## src/rtl/event_arb_2d.sv

```systemverilog
// Two-level (row, then column) round-robin arbiter for a pixel event array, with a timestamped event FIFO.
// Optional macro EVT_TS_WRAP_MARKER_EN inserts a wrap=1 marker event after each timestamp counter wrap.
module event_arb_2d #(
    parameter int ROWS       = 4,
    parameter int COLS       = 4,
    parameter int POL_W      = 2,
    parameter int TS_W       = 32,
    parameter int FIFO_DEPTH = 8,
    localparam int X_W       = (ROWS > 1) ? $clog2(ROWS) : 1,
    localparam int Y_W       = (COLS > 1) ? $clog2(COLS) : 1,
    localparam int L_W       = $clog2(FIFO_DEPTH) + 1
) (
    input  logic                         clk_i,
    input  logic                         reset_ni,
    input  logic                         enable_i,
    input  logic [ROWS*COLS*POL_W-1:0]   req_i,
    output logic [ROWS*COLS-1:0]         gnt_o,
    output logic                         evt_valid_o,
    input  logic                         evt_ready_i,
    output logic [X_W-1:0]               evt_x_o,
    output logic [Y_W-1:0]               evt_y_o,
    output logic [POL_W-1:0]             evt_pol_o,
    output logic [TS_W-1:0]              evt_ts_o,
    output logic                         evt_wrap_o,
    output logic [L_W-1:0]               fifo_level_o,
    output logic                         busy_o
);

    localparam int PTR_W = $clog2(FIFO_DEPTH);

    typedef enum logic [1:0] {S_IDLE, S_ROW_ARB, S_COL_GRANT, S_ROW_DONE} state_t;

    typedef struct packed {
        logic [X_W-1:0]   x;
        logic [Y_W-1:0]   y;
        logic [POL_W-1:0] pol;
        logic [TS_W-1:0]  ts;
    } evt_t;

    // First requester strictly after 'last', wrapping around.
    function automatic logic [X_W-1:0] pick_row(input logic [ROWS-1:0] reqs, input logic [X_W-1:0] last);
        int   idx;
        logic found;
        pick_row = '0;
        found    = 1'b0;
        for (int i = 0; i < ROWS; i++) begin
            idx = int'(last) + 1 + i;
            if (idx >= ROWS) idx -= ROWS;
            if (!found && reqs[X_W'(idx)]) begin
                found    = 1'b1;
                pick_row = X_W'(idx);
            end
        end
    endfunction

    function automatic logic [Y_W-1:0] pick_col(input logic [COLS-1:0] reqs, input logic [Y_W-1:0] last);
        int   idx;
        logic found;
        pick_col = '0;
        found    = 1'b0;
        for (int i = 0; i < COLS; i++) begin
            idx = int'(last) + 1 + i;
            if (idx >= COLS) idx -= COLS;
            if (!found && reqs[Y_W'(idx)]) begin
                found    = 1'b1;
                pick_col = Y_W'(idx);
            end
        end
    endfunction

    state_t                        r_state;
    logic [TS_W-1:0]               r_ts;
    logic [X_W-1:0]                r_row;
    logic [X_W-1:0]                r_last_row;
    logic [Y_W-1:0]                r_last_col;
    logic [COLS-1:0]               r_mask;
    logic [COLS-1:0][POL_W-1:0]    r_pol;

    evt_t                          r_mem [FIFO_DEPTH];
    logic [PTR_W-1:0]              r_wr_ptr;
    logic [PTR_W-1:0]              r_rd_ptr;
    logic [L_W-1:0]                r_level;

    logic [ROWS-1:0][COLS-1:0][POL_W-1:0] w_req;
    logic [ROWS-1:0][COLS-1:0]     w_pix_req;
    logic [ROWS-1:0][COLS-1:0]     w_gnt;
    logic [ROWS-1:0]               w_row_req;
    logic                          w_any_req;
    logic [X_W-1:0]                w_row_sel;
    logic [Y_W-1:0]                w_col_sel;
    logic [COLS-1:0]               w_mask_next;
    logic                          w_full;
    logic                          w_grant;
    logic                          w_marker_push;
    logic                          w_push;
    logic                          w_pop;
    evt_t                          w_push_evt;
    evt_t                          w_head;

    assign w_req = req_i;

    // NOTE: every always_comb output gets a default before any branch, so no latch is inferred.
    always_comb begin
        w_pix_req = '0;
        w_row_req = '0;
        for (int r = 0; r < ROWS; r++) begin
            for (int c = 0; c < COLS; c++) begin
                w_pix_req[r][c] = |w_req[r][c];
            end
            w_row_req[r] = |w_pix_req[r];
        end
    end

    assign w_any_req   = |w_row_req;
    assign w_row_sel   = pick_row(w_row_req, r_last_row);
    assign w_col_sel   = pick_col(r_mask, r_last_col);
    assign w_mask_next = r_mask & ~(COLS'(1) << w_col_sel);

    assign w_full  = (r_level == L_W'(FIFO_DEPTH));
    assign w_pop   = evt_valid_o && evt_ready_i;
    // A pending wrap marker takes the FIFO slot and suppresses this cycle's grant.
    assign w_grant = (r_state == S_COL_GRANT) && !w_full && !w_marker_push;
    assign w_push  = w_grant || w_marker_push;

    always_comb begin
        w_gnt = '0;
        if (w_grant) w_gnt[r_row][w_col_sel] = 1'b1;
    end
    assign gnt_o = w_gnt;

    always_comb begin
        w_push_evt    = '0;
        w_push_evt.ts = r_ts;
        if (!w_marker_push) begin
            w_push_evt.x   = r_row;
            w_push_evt.y   = w_col_sel;
            w_push_evt.pol = r_pol[w_col_sel];
        end
    end

    // NOTE: sequential state is written with non-blocking assignments so every register samples pre-edge values.
    always_ff @(posedge clk_i or negedge reset_ni) begin
        if (!reset_ni) r_ts <= '0;
        else           r_ts <= r_ts + TS_W'(1);
    end

    always_ff @(posedge clk_i or negedge reset_ni) begin
        if (!reset_ni) begin
            r_state    <= S_IDLE;
            r_row      <= '0;
            r_last_row <= X_W'(ROWS - 1);
            r_last_col <= Y_W'(COLS - 1);
            r_mask     <= '0;
            r_pol      <= '0;
        end else begin
            case (r_state)
                S_IDLE: begin
                    if (enable_i && w_any_req) r_state <= S_ROW_ARB;
                end
                S_ROW_ARB: begin
                    if (w_any_req) begin
                        r_row      <= w_row_sel;
                        r_last_row <= w_row_sel;
                        r_mask     <= w_pix_req[w_row_sel];
                        r_pol      <= w_req[w_row_sel];
                        r_state    <= S_COL_GRANT;
                    end else begin
                        r_state    <= S_IDLE;
                    end
                end
                S_COL_GRANT: begin
                    if (w_grant) begin
                        r_mask     <= w_mask_next;
                        r_last_col <= w_col_sel;
                        if (w_mask_next == '0) r_state <= S_ROW_DONE;
                    end
                end
                S_ROW_DONE: begin
                    r_state <= (enable_i && w_any_req) ? S_ROW_ARB : S_IDLE;
                end
                default: r_state <= S_IDLE;
            endcase
        end
    end

    always_ff @(posedge clk_i or negedge reset_ni) begin
        if (!reset_ni) begin
            r_wr_ptr <= '0;
            r_rd_ptr <= '0;
            r_level  <= '0;
        end else begin
            if (w_push) r_wr_ptr <= r_wr_ptr + PTR_W'(1);
            if (w_pop)  r_rd_ptr <= r_rd_ptr + PTR_W'(1);
            case ({w_push, w_pop})
                2'b10:   r_level <= r_level + L_W'(1);
                2'b01:   r_level <= r_level - L_W'(1);
                default: r_level <= r_level;
            endcase
        end
    end

    // NOTE: FIFO storage is not reset; r_level gates validity and the outputs are masked while empty.
    always_ff @(posedge clk_i) begin
        if (w_push) r_mem[r_wr_ptr] <= w_push_evt;
    end

    assign w_head       = r_mem[r_rd_ptr];
    assign evt_valid_o  = (r_level != '0);
    assign evt_x_o      = evt_valid_o ? w_head.x   : '0;
    assign evt_y_o      = evt_valid_o ? w_head.y   : '0;
    assign evt_pol_o    = evt_valid_o ? w_head.pol : '0;
    assign evt_ts_o     = evt_valid_o ? w_head.ts  : '0;
    assign fifo_level_o = r_level;
    assign busy_o       = (r_state != S_IDLE);

`ifdef EVT_TS_WRAP_MARKER_EN
    logic r_wrapped;
    logic r_marker_pend;
    logic r_wrap_mem [FIFO_DEPTH];

    // r_wrapped marks the cycle the counter reads 0; the marker becomes pending the cycle after.
    always_ff @(posedge clk_i or negedge reset_ni) begin
        if (!reset_ni) begin
            r_wrapped     <= 1'b0;
            r_marker_pend <= 1'b0;
        end else begin
            r_wrapped <= (r_ts == '1);
            if (w_marker_push)  r_marker_pend <= 1'b0;
            else if (r_wrapped) r_marker_pend <= 1'b1;
        end
    end

    always_ff @(posedge clk_i) begin
        if (w_push) r_wrap_mem[r_wr_ptr] <= w_marker_push;
    end

    assign w_marker_push = r_marker_pend && !w_full;
    assign evt_wrap_o    = evt_valid_o && r_wrap_mem[r_rd_ptr];
`else
    assign w_marker_push = 1'b0;
    assign evt_wrap_o    = 1'b0;
`endif

endmodule

```

## config.mk

```make
export PLATFORM = ihp-sg13g2
export DESIGN_NAME = event_arb_2d
export DESIGN_NICKNAME = d
export VERILOG_FILES = /design/src/rtl/event_arb_2d.sv
export SDC_FILE = /design/constraint.sdc
export NUM_CORES = 1
export LEC_CHECK = 0
export BUFFER_PORTS_ARGS = -buffer_cell sg13g2_buf_4
export CORE_ASPECT_RATIO = 0.75
export CORE_MARGIN = 20
export CORE_UTILIZATION = 35
export CTS_CLUSTER_DIAMETER = 120
export DETAILED_ROUTE_END_ITERATION = 16
export HOLD_SLACK_MARGIN = 0.02
export PLACE_DENSITY = 0.49
export SETUP_SLACK_MARGIN = 0.2
export SLEW_MARGIN = 40
export SYNTH_ARGS = -nofsm -noshare
export SYNTH_HDL_FRONTEND = slang
export SYNTH_SLANG_ARGS = --single-unit
```

## constraint.sdc

```tcl
create_clock -name clk_i -period 2.33 [get_ports clk_i]
set_clock_uncertainty 0.1 [all_clocks]
set_input_delay 0 -clock clk_i [delete_from_list [all_inputs] [get_ports clk_i]]
set_output_delay 0 -clock clk_i [all_outputs]
set_load 0.02 [all_outputs]
```

==> run_results.csv <==
group,metric,value,unit
run_status,status,"finished, final reports clean",
pwr,p_per_area,574,nW/um^2
timing,rsz0062_at_grt,"false",
cells_and_area,layout.cells.non_filler,1821,
pwr,cellLeakagePower,3420,nW
cells_and_area,syn_to_final_growth,21.6,%
global_route,gr-total-overflow,0,
worst_setup_path,crit_buf_inv,4,
yosys,synth.area.top_cells,"dfrbpq_1 57%, mux2_1 16%, mux4_1 11%",
yosys,synth_top_area_share,56.7,%
pwr,irDropWorstVdd,0.0277,V
die,taps,0,
detailed_routing,first_pass_iters,5,
detailed_routing,drc,0,
clock_tree,clockRootBuffer,"buf_16",
clock_tree,cts_tree,"done",
die,die_h,300,um
flow_run,cap_viol_max_count,0,
yosys,synth_top_cells_by_count,"366 x dfrbpq_1, 278 x mux2_1, 95 x nand2_1",
worst_setup_path,slowest_stage,"dlygate4sd3_1",
yosys,synth-warning-count,1,
pwr,power,22.1,mW
worst_setup_path,worstPathCellList,"dlygate4sd3_1 -> buf_4 -> or4_1 -> nor4_1 -> nor3_1 -> nor2b_2 -> buf_2 -> mux4_1 -> dlygate4sd3_1 -> o21ai_1",
worst_setup_path,rrSetupSlack,390,ps
clock_tree,clk_pin_slew,20,ps
detailed_routing,top_layer_used,"Metal4",
clock_tree,htreeDepth,3,
global_route,grt_pass1_wl,89.2,mm
hold_path,min_from,"req_i[28]",
timing,fmax,0.501,GHz
placed_design,dp.cells,1730,
global_route,grt_max_degree,9,
worst_setup_path,crit_family,"buffers and inverters",
worst_setup_path,crit_path_end_kind,"flip-flop",
yosys,synthCells,1313,
die,placementRows,68,
worst_setup_path,worstPathArrival,2050,ps
timing,drv_fanout,0,
yosys,synth_most_common_cell,"dfrbpq_1",
placed_design,dp.final_hpwl,43.0,mm
yosys,yosysSeqAreaShare,56.7,%
cells_and_area,n_antenna_cell,0,
global_route,antenna_found_initial,0,
timing,tns,0,ps
timing,tightest_slew,438,ps
detailed_routing,wl_metal4,160,um
global_route,grt_pass1_vias,12200,
placed_design,gp_congestion,0.474,
worst_setup_path,cp_max_fo,8,
timing,period_share,85.7,%
die,io_pins,97,
yosys,yosys.area.top_type,"dfrbpq_1",
global_route,grt_usage,6.56,%
cells_and_area,fin_nets,1856,
cells_and_area,utilization,43.2,%
placed_design,port_buffers,95,
detailed_routing,drtIter0Drc,351,
cells_and_area,layout-drive-gt1-share,11.3,%
cells_and_area,design_area,38500,sq um
worst_setup_path,reg2reg_from,"r_last_row[0]$_DFFE_PN1P_",
detailed_routing,final_antenna_net_count,0,
detailed_routing,drt-total-wl,58.4,mm
yosys,netlist-cell-type-count,38,
detailed_routing,routed-wl-metal3,27.8,mm
worst_setup_path,critPathRequiredTime,2380,ps
worst_setup_path,crit_path_start,"req_i[6]",
clock_tree,cts.sinks,366,
die,core,89100,sq um
worst_setup_path,worstSetupPathType,"input port to flip-flop",
clock_tree,numCtsBuffers,55,
yosys,synth_seq_cells,366,
detailed_routing,wl_metal2,30.4,mm
clock_tree,clk_latency,270,ps
die,die_x,387,um
timing,period_needed,2000,ps
worst_setup_path,startpoint_type,"input port",
clock_tree,clk_path_buf_depth,3,
worst_setup_path,cp_common_cell,"dlygate4sd3_1",
yosys,syn_area,31600,sq um
timing,slew_headroom,82.5,%
placed_design,place_area,35300,sq um
hold_path,hold_path.class,"input port to flip-flop",
detailed_routing,via_count,10700,
yosys,synth_area_per_cell,24.1,sq um
yosys,ys.flop_type,"dfrbpq_1",
die,die-area,116000,sq um
timing,slew_violations,0,
timing,finalSetupViolations,0,
worst_setup_path,critPathMaxStageDelay,400,ps
detailed_routing,vias_per_cell,5.87,
die,initial_core_util,35.5,%
detailed_routing,wire_per_inst,32.1,um
timing,hold_violations,0,
## repair_timing
action / CTS / global route
hold buffers: 31 / 0
pin swaps: 0 / 1
setup buffers: 0 / 2
setup endpoints to repair: 3 / 12
resized for setup: 1 / 4
endpoints found under the hold margin: 23 / 0
## layout by cell type, fill, tap and decap left out, types with 4 or more instances in the layout
master         synthesis  final
a21o_1                 4      4
a21oi_1               57     57
and2_1                10     10
and4_1                 4      4
buf_1                 94    112
buf_16                 1     57
buf_2                 33     32
buf_4                  1    102
dfrbpq_1             366    366
dlygate4sd3_1          0     31
inv_1                 12     12
mux2_1               278    278
mux4_1                88     88
nand2_1               95     95
nand2b_1              47     47
nand3_1               18     18
nand4_1               13     13
nor2_1                46     46
nor2b_1                8      6
nor3_1                10     10
o21ai_1               46     46
or2_1                  6      6
or4_1                 10     10
tiehi                  1    304
xnor2_1               31     31
xor2_1                 9      9
## tightest hold or removal path: cells and delay by family
kind	cells	cell delay [ps]
compound gates	2	210
buf+inv	1	70
simple gates	3	180
## metal layers
metal   global-route usage (%)  vias to the layer above
Metal2                    14.9                     4881
Metal5                       0                        -
Metal1                       -                     5774
Metal3                    11.6                       39
Metal4                       0                        0
## path summary, 6_finish.rpt
path,to,cells after the start
worst max register to register,r_mask[0]$_DFFE_PN0P_,10
worst max-delay path,r_mask[0]$_DFFE_PN0P_,10
worst min register to register,r_mem[6][10]$_DFFE_PP_,2
min in group asynchronous,r_last_row[1]$_DFFE_PN1P_,2
max in group asynchronous,r_ts[10]$_DFF_PN0_,4
worst min-delay path,r_state[0]$_DFFE_PN0P_,6
## state kept, by name, indices dropped and copies added (netlist names)
name,flops
r_mem,304
r_ts,32
r_pol,8
fifo_level_o,4
r_mask,4
r_rd_ptr,3
r_wr_ptr,3
r_last_col,2
r_last_row,2
r_row,2
r_state,2
## cells by family (layout without fill, tap and decap cells)
family,Yosys count,after routing,synth area share [%]
other,2,305,0.0459
XOR/XNOR,40,40,1.83
AND/OR/NAND/NOR,283,283,7.83
AO/OA/AOI/OAI,110,110,3.23
buffers and inverters,145,350,3.80
multiplexers,367,367,26.6
flip-flops,366,366,56.7
## where the power goes
group | internal, mW | total (mW) | switching (mW)
clock | 3.56 | 5.42 | 1.85
combinational | 3.63 | 6.22 | 2.59
sequential | 9.97 | 10.4 | 0.458
total | 17.2 | 22.1 | 4.91
## cell type report
cell class,count,area (sq um)
clock buffers,57,2590
clock inverters,1,7.26
fillers,5140,50600
inverters,12,65.3
multi-input cells,800,12500
flip-flops and latches,366,17900
tie cells,305,2210
repair buffers,280,3160
## stage by stage
step	hold slack, ps	worst slack, ps
4_1_cts	96.3	229
6_report	160	333
2_1_floorplan	-2.99	641
3_5_place_dp	140	493
5_1_grt	167	235
3_3_place_gp	141	487
(Power assumes the default switching activity.)
